**config.mk**
```make
export PLATFORM = asap7
export DESIGN_NAME = car_alarm_ctrl
export DESIGN_NICKNAME = d
export VERILOG_FILES = /design/src/rtl/car_alarm_pkg.sv /design/src/rtl/car_alarm_ctrl_delay_counter.sv /design/src/rtl/car_alarm_ctrl.sv
export SDC_FILE = /design/constraint.sdc
export NUM_CORES = 1
export LEC_CHECK = 0
export BUFFER_PORTS_ARGS = -buffer_cell BUFx2_ASAP7_75t_R
export CAP_MARGIN = 40
export CORE_MARGIN = 2
export CORE_UTILIZATION = 47
export CORNER = TC
export DETAILED_ROUTE_END_ITERATION = 12
export PLACE_DENSITY = 0.72
export SYNTH_ARGS = -nofsm -noshare
export SYNTH_HDL_FRONTEND = slang
export SYNTH_SLANG_ARGS = --single-unit
```
**constraint.sdc**
```tcl
# times in ps, capacitances in fF
create_clock -name clock -period 610 [get_ports clock]
set_input_delay 122 -clock clock [delete_from_list [all_inputs] [get_ports clock]]
set_output_delay 122 -clock clock [all_outputs]
set_load 10 [all_outputs]
```
**src/rtl/car_alarm_pkg.sv**
```systemverilog
// Shared types and default timing for the car alarm controller.
// State encoding is visible on the debug port, so the values are fixed.
package car_alarm_pkg;

  typedef enum logic [2:0] {
    ST_DISARMED   = 3'd0,
    ST_ARMING     = 3'd1,
    ST_ARMED      = 3'd2,
    ST_ENTRY      = 3'd3,
    ST_ALARM      = 3'd4,
    ST_WAIT_CLOSE = 3'd5
  } state_t;

  localparam int DEF_N_DOORS     = 4;
  localparam int DEF_CNT_W       = 4;
  localparam int DEF_ARM_DELAY   = 4;
  localparam int DEF_ENTRY_DELAY = 6;
  localparam int DEF_ALARM_TIME  = 8;

  // Owner is considered away (system live) in every state past ARMING.
  function automatic logic is_armed_state(input state_t s);
    return (s == ST_ARMED) || (s == ST_ENTRY) || (s == ST_ALARM) || (s == ST_WAIT_CLOSE);
  endfunction

endpackage

```
**src/rtl/car_alarm_ctrl_delay_counter.sv**
```systemverilog
// Loadable down-counter used for the arming, entry and siren delays.
// Load wins over enable; decrementing stops at zero so the count never wraps.
module delay_counter #(
  parameter int CNT_W = 4
) (
  input  logic             clock,
  input  logic             reset,
  input  logic             load,
  input  logic [CNT_W-1:0] load_val,
  input  logic             en,
  output logic [CNT_W-1:0] count,
  output logic             zero
);

  logic [CNT_W-1:0] count_q, count_d;

  always_comb begin
    count_d = count_q;
    if (load) begin
      count_d = load_val;
    end else if (en && (count_q != '0)) begin
      count_d = count_q - 1'b1;
    end
  end

  always_ff @(posedge clock or posedge reset) begin
    if (reset) begin
      count_q <= '0;
    end else begin
      count_q <= count_d;
    end
  end

  assign count = count_q;
  assign zero  = (count_q == '0);

endmodule

```
**src/rtl/car_alarm_ctrl.sv**
```systemverilog
// N-door vehicle alarm: auto-arm after a quiet delay, entry grace, bounded siren.
// Optional trigger-door log is built when CAR_ALARM_TRIGLOG_EN is defined.
module car_alarm_ctrl
  import car_alarm_pkg::*;
#(
  parameter int N_DOORS     = DEF_N_DOORS,
  parameter int CNT_W       = DEF_CNT_W,
  parameter int ARM_DELAY   = DEF_ARM_DELAY,
  parameter int ENTRY_DELAY = DEF_ENTRY_DELAY,
  parameter int ALARM_TIME  = DEF_ALARM_TIME
) (
  input  logic               clock,
  input  logic               reset,
  input  logic [N_DOORS-1:0] door,
  input  logic               ignicao,
  output logic               alarme,
  output logic               armed,
  output logic [CNT_W-1:0]   count,
  output logic [2:0]         state_o,
  output logic [N_DOORS-1:0] trig_door
);

  localparam logic [CNT_W-1:0] ARM_V   = CNT_W'(ARM_DELAY - 1);
  localparam logic [CNT_W-1:0] ENTRY_V = CNT_W'(ENTRY_DELAY - 1);
  localparam logic [CNT_W-1:0] ALARM_V = CNT_W'(ALARM_TIME - 1);

  state_t           state_q, state_d;
  logic             door_any;
  logic             cnt_load, cnt_en, cnt_zero;
  logic [CNT_W-1:0] cnt_load_val;
  logic [CNT_W-1:0] cnt_value;

  assign door_any = |door;

  delay_counter #(.CNT_W(CNT_W)) u_delay (
    .clock    (clock),
    .reset    (reset),
    .load     (cnt_load),
    .load_val (cnt_load_val),
    .en       (cnt_en),
    .count    (cnt_value),
    .zero     (cnt_zero)
  );

  always_comb begin
    state_d      = state_q;
    cnt_load     = 1'b0;
    cnt_load_val = '0;
    cnt_en       = 1'b0;
    case (state_q)
      ST_DISARMED: begin
        if (!door_any) begin
          state_d      = ST_ARMING;
          cnt_load     = 1'b1;
          cnt_load_val = ARM_V;
        end
      end
      ST_ARMING: begin
        if (door_any) begin
          cnt_load     = 1'b1;
          cnt_load_val = ARM_V;
        end else if (cnt_zero) begin
          state_d = ST_ARMED;
        end else begin
          cnt_en = 1'b1;
        end
      end
      ST_ARMED: begin
        if (door_any) begin
          state_d      = ST_ENTRY;
          cnt_load     = 1'b1;
          cnt_load_val = ENTRY_V;
        end
      end
      // Closing the door again does not abort the grace period.
      ST_ENTRY: begin
        if (cnt_zero) begin
          state_d      = ST_ALARM;
          cnt_load     = 1'b1;
          cnt_load_val = ALARM_V;
        end else begin
          cnt_en = 1'b1;
        end
      end
      ST_ALARM: begin
        if (cnt_zero) begin
          state_d = door_any ? ST_WAIT_CLOSE : ST_ARMED;
        end else begin
          cnt_en = 1'b1;
        end
      end
      ST_WAIT_CLOSE: begin
        if (!door_any) begin
          state_d = ST_ARMED;
        end
      end
      default: begin
        state_d = ST_DISARMED;
      end
    endcase
    // Ignition overrides everything and leaves the counter parked at zero.
    if (ignicao) begin
      state_d      = ST_DISARMED;
      cnt_load     = 1'b1;
      cnt_load_val = '0;
      cnt_en       = 1'b0;
    end
  end

  always_ff @(posedge clock or posedge reset) begin
    if (reset) begin
      state_q <= ST_DISARMED;
    end else begin
      state_q <= state_d;
    end
  end

  assign alarme  = (state_q == ST_ALARM);
  assign armed   = is_armed_state(state_q);
  assign count   = cnt_value;
  assign state_o = state_q;

`ifdef CAR_ALARM_TRIGLOG_EN
  logic [N_DOORS-1:0] trig_q, trig_d;

  always_comb begin
    trig_d = trig_q;
    if ((state_q == ST_ARMED) && (state_d == ST_ENTRY)) begin
      trig_d = door;
    end else if ((state_q == ST_ENTRY) || (state_q == ST_ALARM)) begin
      trig_d = trig_q | door;
    end
    if (state_d == ST_DISARMED) begin
      trig_d = '0;
    end
  end

  always_ff @(posedge clock or posedge reset) begin
    if (reset) begin
      trig_q <= '0;
    end else begin
      trig_q <= trig_d;
    end
  end

  assign trig_door = trig_q;
`else
  assign trig_door = '0;
`endif

endmodule

```
==> summary.md, run 1 <==
| Metric | Value |
|---|---|
| Status | `finished clean` |
| Hold Crit Class | `reg2reg` |
| Die X | `roughly 9 um` |
| Hold-fix buffers at CTS | `0` |
| Routed Antenna Nets | `0` |
| Routed vias/inst | `5.70` |
| Filler cells | `about 130` |
| Gr usage total | `under 10%` |
| Row cnt | `17` |
| Final RePlAce weighted congestion | `approximately 0.48` |
| Post-synth top area cell | `DFFASRHQNx1` |
| Seq/Total Area, Yosys | `between 20% and 30%` |
| Core footprint | `between 20 and 25 um^2` |
| Worst-margin pin slew | `between 100 and 150 ps` |
| WP data arrival | `approximately 270 ps` |
| Die area | `77.0 um^2` |
| DRC Markers | `0` |
| First-pass GRT wire length | `between 300 and 400 um` |
| Synthesized instance count | `85` |
| Async SR Flop Fraction | `100%` |
| Crit Path Class | `reg2out` |
| Seq pwr share | `approximately 24%` |
| Clock Latency Late Sink | `around 37 ps` |
| CP startpoint kind | `register` |
| CP max FO | `12` |
| Final #Nets | `between 100 and 150` |
| Pin count of the biggest net entering global routing | `13` |
| I/O Buffers | `15` |
| Max-cap viol count | `0` |
| RSZ-0062 raised after global routing | `false` |
| Final hold vios | `0` |
| Synth top area share | `about 25%` |
| Worst Path Required | `approximately 490 ps` |
| Fraction of power spent switching nets | `between 40% and 50%` |
| Cell Area, Synth | `between 10 and 15 um^2` |
| CTS root buf | `BUFx2` |
| Sum Neg Setup Slack | `0 ps` |
| Synth unique cells | `32` |
| Initial DRT Pass Iterations | `2` |
| CTS tree | `built` |
| Mean area per synthesized cell | `~0.13 um^2` |
| Max Clock Freq | `about 2.6 GHz` |
| Final Skew | `around 2.0 ps` |
| Clock share of power | `18.8%` |
| IR drop worst, VDD | `between 2 and 2.5 mV` |
| PwrDens | `just under 5000 nW/um^2` |
| CTS Buf Count | `3` |
| Synth warnings | `1` |
| Vias after detailed routing | `~780` |
| CTS Buffer Depth | `2` |
| CTS H-tree depth | `1` |
| Final WL | `approximately 200 um` |
| Leakage | `roughly 9.5 nW` |
| Die Y-Extent | `between 8 and 9 um` |
| Total power | `between 0.00006 and 0.00007 W` |
| DP HPWL | `between 150 and 200 um` |
| WL per Instance | `approximately 1.5 um` |
| Post-synthesis register bit count | `7` |
| Worst Setup End Kind | `output pin` |
| Top FF cell, synth | `DFFASRHQNx1` |
| Combinational share of power | `roughly 57%` |
| Slew HR | `66.8%` |
| Clk sinks | `7` |
| Share of post-route cells with drive strength above 1 | `43.1%` |
| Synthesis-to-layout area growth | `14.8%` |
| Ant. Diodes | `0` |
| GRT overflow | `0` |
| Crit path time final | `around 390 ps` |
| Post-CTS Setup Bufs | `0` |
| # IOs | `20` |
| Initial Util | `49.7%` |
| Area contributors post-synth | `DFFASRHQNx1 (25%), AOI21x1 (5.4%), AND2x2 (4.9%), XNOR2x2 (4.5%), AO21x1 (4.1%)` |
| Final setup violation count | `0` |
| Psw | `~0.000029 W` |
| Post-CTS resize count | `0` |
| Vias in the first global route | `749` |
| Int Power | `roughly 0.000032 W` |
| Tcrit/Tclk final | `between 60% and 70%` |
| Worst-path clk slew | `roughly 15 ps` |
| DRT iter0 DRCs | `21` |
| Pins Over Slew Limit | `0` |
[metrics by stage]
stage | area, um^2 | cells | worst slack (ps) | hold slack [ps] | util [%]
6_report | 12.3 | 136 | 219 | 75.9 | 57.1
3_5_place_dp | 12.0 | 132 | 254 | 76.9 | 55.7
4_1_cts | 12.3 | 136 | 219 | 76.5 | 57.1
5_1_grt | 12.3 | 136 | 210 | 78.5 | 57.1
2_1_floorplan | 11.1 | 94 | 287 | 98.9 | -
3_3_place_gp | 12.0 | 132 | 258 | 74.0 | 55.7
[critical path, stage by stage, from the launching register on]
cell and delay, ps:
DFFASRHQNx1 100, INVx1 46, AND3x1 40, BUFx2 43
[power by group through the flow]
stage | sequential, W | clock, W | combinational (W)
final | 0.0000148 | 0.0000115 | 0.0000349
after global routing | 0.0000150 | 0.0000120 | 0.0000362
after CTS | 0.0000148 | 0.0000114 | 0.0000350
after detailed placement | 0.0000150 | 0 | 0.0000349
after global placement | 0.0000150 | 0 | 0.0000349
after floorplan | 0.0000134 | 0 | 0.0000346
[synthesized netlist by cell type (3+ instances only)]
library cell	instances
OA21x2	3
AO32x1	3
XNOR2x2	3
AO21x1	5
AND2x2	6
DFFASRHQNx1	7
BUFx2	5
OR2x2	3
NOR2x1	4
AOI21x1	5
INVx1	8
NAND2x1	3
[layout make-up]
class	count	area, um^2	area share (%)
Multi-Input combinational cell	55	6.33	51.4
Sequential cell	7	2.65	21.6
Timing Repair Buffer	15	1.09	8.89
Tap cell	34	0.991	8.06
Tie cell	11	0.481	3.91
Inverter	10	0.467	3.79
Clock buffer	4	0.292	2.37
[per-layer routing]
| layer | wire, um | track usage, % | vias to the layer above |
|---|---|---|---|
| M5 | 8 | 1.61 | 0 |
| M2 | 71 | 6.29 | 424 |
| M1 | - | - | 306 |
| M3 | 103 | 6.64 | 31 |
| M6 | 0 | 0 | 0 |
| M7 | 0 | 0 | - |
| M4 | 18 | 1.48 | 14 |
[state kept, by name (all words and copies together) (netlist names)]
signal and flops:
state_o 3, u_delay.count 4
[cell families (layout without fill, tap and decap cells)]
kind of cell	count (synthesis)	count (layout)	share of synthesized area [%]
adders and majority gates	1	1	1.22
DFF	7	7	24.8
other	2	11	0.816
xor gates and xnor gates	4	4	5.99
AOI/OAI and AO/OA	24	24	27.8
and+or+nand+nor	26	26	24.1
buffers and inverters	21	29	15.4
[final timing paths]
| check | start | to | slack [ps] | cells after the start |
|---|---|---|---|---|
| max in group asynchronous | reset | u_delay.count[2] | 499 | 2 |
| max | state_o[2] | alarme | 219 | 3 |
| min in group asynchronous | reset | state_o[2] | 94 | 2 |
| min reg2reg | u_delay.count[3] | u_delay.count[3] | 76 | 2 |
| max reg2reg | u_delay.count[0] | u_delay.count[1] | 326 | 5 |
| min | u_delay.count[3] | u_delay.count[3] | 76 | 2 |
[cell usage in the layout, fill, tap and decap left out, types with 2 or more instances in the layout]
master       instances
TIEHIx1              7
OR4x1                2
DFFASRHQNx1          7
OAI21x1              2
AND4x1               2
AOI21x1              5
AO21x1               5
OR2x2                3
OA211x2              2
NOR2x1               4
NAND2x1              3
OA21x2               3
INVx2                2
AND2x2               6
AND3x1               2
BUFx2               19
XNOR2x2              3
INVx1                8
AO32x1               3
NAND3x1              2
TIELOx1              4
(Power assumes the default switching activity.)
==> run 2, diff against run 1 <==
--- a/config.mk
+++ b/config.mk
@@ -11,7 +11,7 @@
 export CORE_UTILIZATION = 47
 export CORNER = TC
 export DETAILED_ROUTE_END_ITERATION = 12
-export PLACE_DENSITY = 0.72
+export PLACE_DENSITY = 0.75
 export SYNTH_ARGS = -nofsm -noshare
 export SYNTH_HDL_FRONTEND = slang
 export SYNTH_SLANG_ARGS = --single-unit
==> constraint.sdc (replaced) <==
# times in ps, capacitances in fF
create_clock -name clock -period 345 [get_ports clock]
set_input_delay 69 -clock clock [delete_from_list [all_inputs] [get_ports clock]]
set_output_delay 69 -clock clock [all_outputs]
set_load 10 [all_outputs]
==> run 2 against run 1 <==
  * Core utilization rose by 0.81 points
  * Die area did not move
  * Via count fell by 1.8%
  * Critical path depth fell by 1
  * Clock power rose by 76%
  * Critical path type unchanged
  * First-iteration DRC count rose by 81%
  * Register-to-register slack got worse by 260 ps
  * Global-route usage barely moved
  * Sequential cell count did not move
==> summary.md, run 2 (same netlist as run 1, synthesis figures left out) <==
| Metric | Value |
|---|---|
| Worst R2R Setup Slack | `67 ps (-258 ps)` |
| I/O Buffers | `15 (unchanged)` |
| Row cnt | `17 (unchanged)` |
| First-pass GRT wire length | `328 um (-2.4%)` |
| Most frequent cells in the layout | `BUFx2 (19), INVx1 (8), DFFASRHQNx1 (7), TIEHIx1 (7), AND2x2 (6)` |
| CP max FO | `11 (-1)` |
| Final hold vios | `0 (unchanged)` |
| Worst hold margin | `41.7 ps (-34.2 ps)` |
| Placed cells | `134 (+1.5%)` |
| Initial Util | `49.7% (unchanged)` |
| Post-CTS Setup Bufs | `0 (unchanged)` |
| Clock Latency Late Sink | `37 ps (about the same)` |
| # IOs | `20 (unchanged)` |
| GRT overflow | `0 (unchanged)` |
| Worst Setup End Kind | `output pin` |
| Combinational share of power | `58.4% (+1.4 points)` |
| Final setup violation count | `0 (unchanged)` |
| Clk sinks | `7 (unchanged)` |
| Initial DRT Pass Iterations | `2 (unchanged)` |
| Max Clock Freq | `~3.3 GHz` |
| Int Power | `0.0000569 W (+79%)` |
| Post-CTS resize count | `0 (unchanged)` |
| Seq pwr share | `23.2% (-1.1 points)` |
| Routed Antenna Nets | `0 (unchanged)` |
| Worst-path clk slew | `14 ps (about the same)` |
| Final RePlAce weighted congestion | `0.481 (+0.35%)` |
| Slew HR | `68.5% (+1.7 points)` |
| WL per Instance | `1.43 um (-3.4%)` |
| Vias in the first global route | `721 (-3.7%)` |
| DP HPWL | `169 um (-0.59%)` |
| Crit path time final | `around 300 ps` |
| Leakage | `9.83 nW (+3.9%)` |
| Max-cap viol count | `0 (unchanged)` |
| Total power | `0.000109 W (+79%)` |
| Ant. Diodes | `0 (unchanged)` |
| CTS H-tree depth | `1 (unchanged)` |
| Die Y-Extent | `8.78 um (unchanged)` |
| Pin count of the biggest net entering global routing | `12 (-1)` |
| Crit Path Class | `reg2out` |
| RSZ-0062 raised after global routing | `false` |
| DRC Markers | `0 (unchanged)` |
| Max reg flops | `4 (unchanged)` |
| Sum Neg Setup Slack | `0 ps (unchanged)` |
| CTS Buf Count | `3 (unchanged)` |
| Post-route insts no fill | `138 (+1.5%)` |
| Psw | `0.0000524 W (+78%)` |
| Fraction of power spent switching nets | `48.0% (about the same)` |
| Die area | `77.0 um^2 (unchanged)` |
| Synthesis-to-layout area growth | `16.5%` |
| Worst Path Required | `276 ps (-212 ps)` |
| CTS Buffer Depth | `2 (unchanged)` |
| Share of post-route cells with drive strength above 1 | `44.2% (+1.1 points)` |
| Hold Crit Class | `in2async` |
| Reg2reg start | `u_delay.count[1]` |
| Gr usage total | `3.29% (about the same)` |
| Final WL | `198 um (-2.0%)` |
| WP data arrival | `230 ps (-39 ps)` |
| Routed vias/inst | `5.51 (-3.2%)` |
| Commonest non-fill, non-tap cell in the layout | `BUFx2` |
| Final Skew | `1.81 ps (-0.174 ps)` |
| DRT iter0 DRCs | `38 (+81%)` |
| FF-to-FF path depth | `5 (unchanged)` |
| CTS tree | `built` |
| Vias after detailed routing | `761 (-1.8%)` |
| Core footprint | `21.6 um^2 (unchanged)` |
| Status | `finished clean` |
| Worst R2R End | `u_delay.count[1]` |
| Pins Over Slew Limit | `0 (unchanged)` |
| CTS root buf | `BUFx2` |
| Hold-fix buffers at CTS | `0 (unchanged)` |
| PwrDens | `8760 nW/um^2 (+76%)` |
| Final #Nets | `112 (+1.8%)` |
| IR drop worst, VDD | `3.39 mV (+50%)` |
| CP startpoint kind | `register` |
| Tcrit/Tclk final | `between 80% and 90%` |
| Worst-margin pin slew | `101 ps (-5.37 ps)` |
| Die X | `8.78 um (unchanged)` |
| Clock share of power | `18.4% (-0.4 points)` |
==> run 2: changes by cell type in the layout (fill, tap and decap cells not counted), sizes merged <==
cell,delta
BUF,+2
==> run 2: worst max path at each step <==
stage / cells past startpoint / slack [ps] / endpoint / startpoint
floorplan: 6 / 63 / u_delay.count[3] / state_o[2]
global placement: 6 / 46 / u_delay.count[1] / door[1]
detailed placement: 6 / 42 / u_delay.count[1] / door[1]
CTS: 2 / 45 / alarme / state_o[1]
global route: 2 / 37 / alarme / state_o[1]
finish: 2 / 46 / alarme / state_o[1]
==> run 2: cell type report <==
class,instances,area [um^2]
inverters,10,0.467
tie cells,11,0.481
flip-flops and latches,7,2.65
well taps,34,0.991
clock buffers,4,0.292
repair buffers,17,1.27
multi-input cells,55,6.33
fillers,138,9.08
==> run 2: critical path, stage by stage (launching register included) <==
cell and delay [ps]:
DFFASRHQNx1 98, AND3x1 50, BUFx2 43
==> run 2: through the flow <==
stage	cell area (um^2)	utilization [%]	worst slack, ps
after global placement	12.2	56.5	46.0
final	12.5	57.9	46.0
after floorplan	11.1	-	63.1
after global routing	12.5	57.9	37.1
after CTS	12.5	57.9	45.3
after detailed placement	12.2	56.5	41.7
==> run 2: power by group through the flow <==
stage | Sequential (W) | Combinational (W) | Clock (W)
after global placement | 0.0000255 | 0.0000634 | 0
after global routing | 0.0000256 | 0.0000661 | 0.0000216
after detailed placement | 0.0000257 | 0.0000636 | 0
after CTS | 0.0000254 | 0.0000637 | 0.0000203
final | 0.0000253 | 0.0000638 | 0.0000202
after floorplan | 0.0000236 | 0.0000611 | 0
==> run 2: per-layer routing <==
layer | GRT usage, % | wire, um | vias up
M2 | 6.14 | 69 | 399
M3 | 6.48 | 96 | 37
M7 | 0 | 0 | -
M5 | 2.25 | 12 | 0
M6 | 0 | 0 | 0
M1 | - | - | 310
M4 | 1.22 | 20 | 15
==> run 3, diff against run 2 <==
--- a/config.mk
+++ b/config.mk
@@ -6,12 +6,11 @@
 export NUM_CORES = 1
 export LEC_CHECK = 0
 export BUFFER_PORTS_ARGS = -buffer_cell BUFx2_ASAP7_75t_R
-export CAP_MARGIN = 40
 export CORE_MARGIN = 2
 export CORE_UTILIZATION = 47
 export CORNER = TC
 export DETAILED_ROUTE_END_ITERATION = 12
-export PLACE_DENSITY = 0.75
+export PLACE_DENSITY = 0.86
 export SYNTH_ARGS = -nofsm -noshare
 export SYNTH_HDL_FRONTEND = slang
 export SYNTH_SLANG_ARGS = --single-unit
==> constraint.sdc (replaced) <==
# times in ps, capacitances in fF
create_clock -name clock -period 345 [get_ports clock]
set_input_delay 69 -clock clock [delete_from_list [all_inputs] [get_ports clock]]
set_output_delay 69 -clock clock [all_outputs]
set_load 2 [all_outputs]
==> run 3 against run 2 <==
  * First-iteration DRC count decreased by 84%
  * Combinational power decreased by 17%
  * Clock power about the same
  * Non-clock buffer count increased by 1
  * Largest cell class unchanged
==> summary.md, run 3 (same netlist as run 1, synthesis figures left out) <==
| Metric | Value |
|---|---|
| Status | `finished clean` |
| Initial DRT Pass Iterations | `2 (unchanged)` |
| Vias after detailed routing | `811 (+6.6%)` |
| Gr usage total | `3.53% (+0.25 points)` |
| CP max FO | `11 (unchanged)` |
| Clock share of power | `20.4% (+2.0 points)` |
| Worst R2R Setup Slack | `67 ps (about the same)` |
| IR drop worst, VDD | `3.17 mV (-6.6%)` |
| CTS Buffer Depth | `2 (unchanged)` |
| Worst Path Required | `276 ps (about the same)` |
| # IOs | `20 (unchanged)` |
| Hold Crit Class | `in2async` |
| CTS Buf Count | `3 (unchanged)` |
| Fraction of power spent switching nets | `41.2% (-6.8 points)` |
| Cell Chain, Critical Path | `AND3x1, BUFx2` |
| Routed M4 length | `26 um (+30%)` |
| GRT overflow | `0 (unchanged)` |
| Commonest non-fill, non-tap cell in the layout | `BUFx2` |
| Slew HR | `67.9% (-0.60 points)` |
| Worst-margin pin slew | `103 ps (+1.91 ps)` |
| Vias in the first global route | `767 (+6.4%)` |
| Initial Util | `49.7% (unchanged)` |
| Psw | `0.0000401 W (-23%)` |
| Layout Utilization | `58.3% (+0.41 points)` |
| Post-CTS resize count | `0 (unchanged)` |
| Core footprint | `21.6 um^2 (unchanged)` |
| Int Power | `0.0000572 W (+0.66%)` |
| Hold-fix buffers at CTS | `0 (unchanged)` |
| Clk sinks | `7 (unchanged)` |
| CTS H-tree depth | `1 (unchanged)` |
| Worst R2R End | `u_delay.count[1]` |
| Pin count of the biggest net entering global routing | `12 (unchanged)` |
| Pins Over Slew Limit | `0 (unchanged)` |
| Die Y-Extent | `8.78 um (unchanged)` |
| Die X | `8.78 um (unchanged)` |
| Max-cap viol count | `0 (unchanged)` |
| WL per Instance | `1.53 um (+6.3%)` |
| Post-route insts no fill | `139 (+0.72%)` |
| Clock Latency Late Sink | `37 ps (about the same)` |
| Max Clock Freq | `3.52 GHz (+5.3%)` |
| Worst hold margin | `42.0 ps (+0.252 ps)` |
| WP data arrival | `215 ps (-15 ps)` |
| Seq pwr share | `25.0% (+1.8 points)` |
| Final WL | `212 um (+7.1%)` |
| M2 wire length | `71 um (+2.9%)` |
| CP startpoint kind | `register` |
| RSZ-0062 raised after global routing | `false` |
| Routed Antenna Nets | `0 (unchanged)` |
| FF-to-FF path depth | `5 (unchanged)` |
| DR WL M3 | `103 um (+7.3%)` |
| Max reg flops | `4 (unchanged)` |
| Final setup violation count | `0 (unchanged)` |
| Most frequent cells in the layout | `BUFx2 (19), INVx1 (8), DFFASRHQNx1 (7), TIEHIx1 (7), AND2x2 (6)` |
| Crit-path leading delay family | `flip-flops` |
| Placed cells | `135 (+0.75%)` |
| Die area | `77.0 um^2 (unchanged)` |
| CTS root buf | `BUFx2` |
| DP HPWL | `181 um (+7.1%)` |
| Leakage | `10.0 nW (+1.8%)` |
| CTS tree | `built` |
| Routed vias/inst | `5.83 (+5.8%)` |
| I/O Buffers | `15 (unchanged)` |
| Final RePlAce weighted congestion | `0.486 (+0.98%)` |
| Largest stage delay on the critical path | `98 ps (about the same)` |
| PwrDens | `7750 nW/um^2 (-12%)` |
| Combinational share of power | `54.6% (-3.8 points)` |
| Tcrit/Tclk final | `82.3% (-4.4 points)` |
| Crit path time final | `284 ps (-15.1 ps)` |
| Final hold vios | `0 (unchanged)` |
| Synthesis-to-layout area growth | `17.3%` |
| Sum Neg Setup Slack | `0 ps (unchanged)` |
| Worst-path clk slew | `14 ps (about the same)` |
| Final #Nets | `113 (+0.89%)` |
| Ant. Diodes | `0 (unchanged)` |
| Reg2reg start | `u_delay.count[1]` |
| Slowest stage cell on the critical path | `DFFASRHQNx1` |
| First-pass GRT wire length | `354 um (+7.9%)` |
| DRC Markers | `0 (unchanged)` |
| Crit Path Class | `reg2out` |
| Worst path buffer plus inverter count | `1 (unchanged)` |
| Post-CTS Setup Bufs | `0 (unchanged)` |
| Row cnt | `17 (unchanged)` |
| Worst Setup End Kind | `output pin` |
| Final Skew | `1.68 ps (-0.129 ps)` |
| DRT iter0 DRCs | `6 (-84%)` |
| Share of post-route cells with drive strength above 1 | `44.8% (+0.53 points)` |
## run 3: changes by cell type in the layout (fill, tap and decap cells not counted)
cell and change:
BUFx3 +1
## run 3: power by group through the flow
stage / logic [W] / clock network (W) / registers [W]
2_1_floorplan: 0.0000489 / 0 / 0.0000236
3_3_place_gp: 0.0000525 / 0 / 0.0000246
3_5_place_dp: 0.0000531 / 0 / 0.0000248
4_1_cts: 0.0000531 / 0.0000200 / 0.0000245
5_1_grt: 0.0000559 / 0.0000208 / 0.0000247
6_report: 0.0000531 / 0.0000199 / 0.0000244
## run 3: worst max path at each step
stage	start	endpoint	depth (start not counted)
5_1_grt	state_o[1]	alarme	2
6_report	state_o[1]	alarme	2
2_1_floorplan	door[1]	u_delay.count[1]	6
3_3_place_gp	door[1]	u_delay.count[1]	6
3_5_place_dp	door[3]	u_delay.count[1]	6
4_1_cts	state_o[1]	alarme	2
## run 3: metrics by stage
| step | setup WS [ps] | area (um^2) | power, W |
|---|---|---|---|
| after floorplan | 77.6 | 11.1 | 0.0000725 |
| after global placement | 46.3 | 12.3 | 0.0000771 |
| after detailed placement | 40.9 | 12.3 | 0.0000778 |
| after CTS | 61.8 | 12.6 | 0.0000977 |
| after global routing | 53.7 | 12.6 | 0.000101 |
| final | 61.2 | 12.6 | 0.0000974 |
## run 3: routing by layer
metal / vias up / global-route usage (%) / part of all wire (%)
M3: 57 / 7.04 / 49
M6: 0 / 0 / 0
M2: 429 / 6.51 / 33
M1: 312 / - / -
M4: 13 / 1.64 / 12
M7: - / 0 / 0
M5: 0 / 2.09 / 5.2
## run 3: cell type report
| cell class | count | area (um^2) |
|---|---|---|
| Inverter | 10 | 0.467 |
| Tap cell | 34 | 0.991 |
| Fill cell | 124 | 9.00 |
| Clock buffer | 4 | 0.292 |
| Multi-Input combinational cell | 55 | 6.33 |
| Sequential cell | 7 | 2.65 |
| Tie cell | 11 | 0.481 |
| Timing Repair Buffer | 18 | 1.36 |
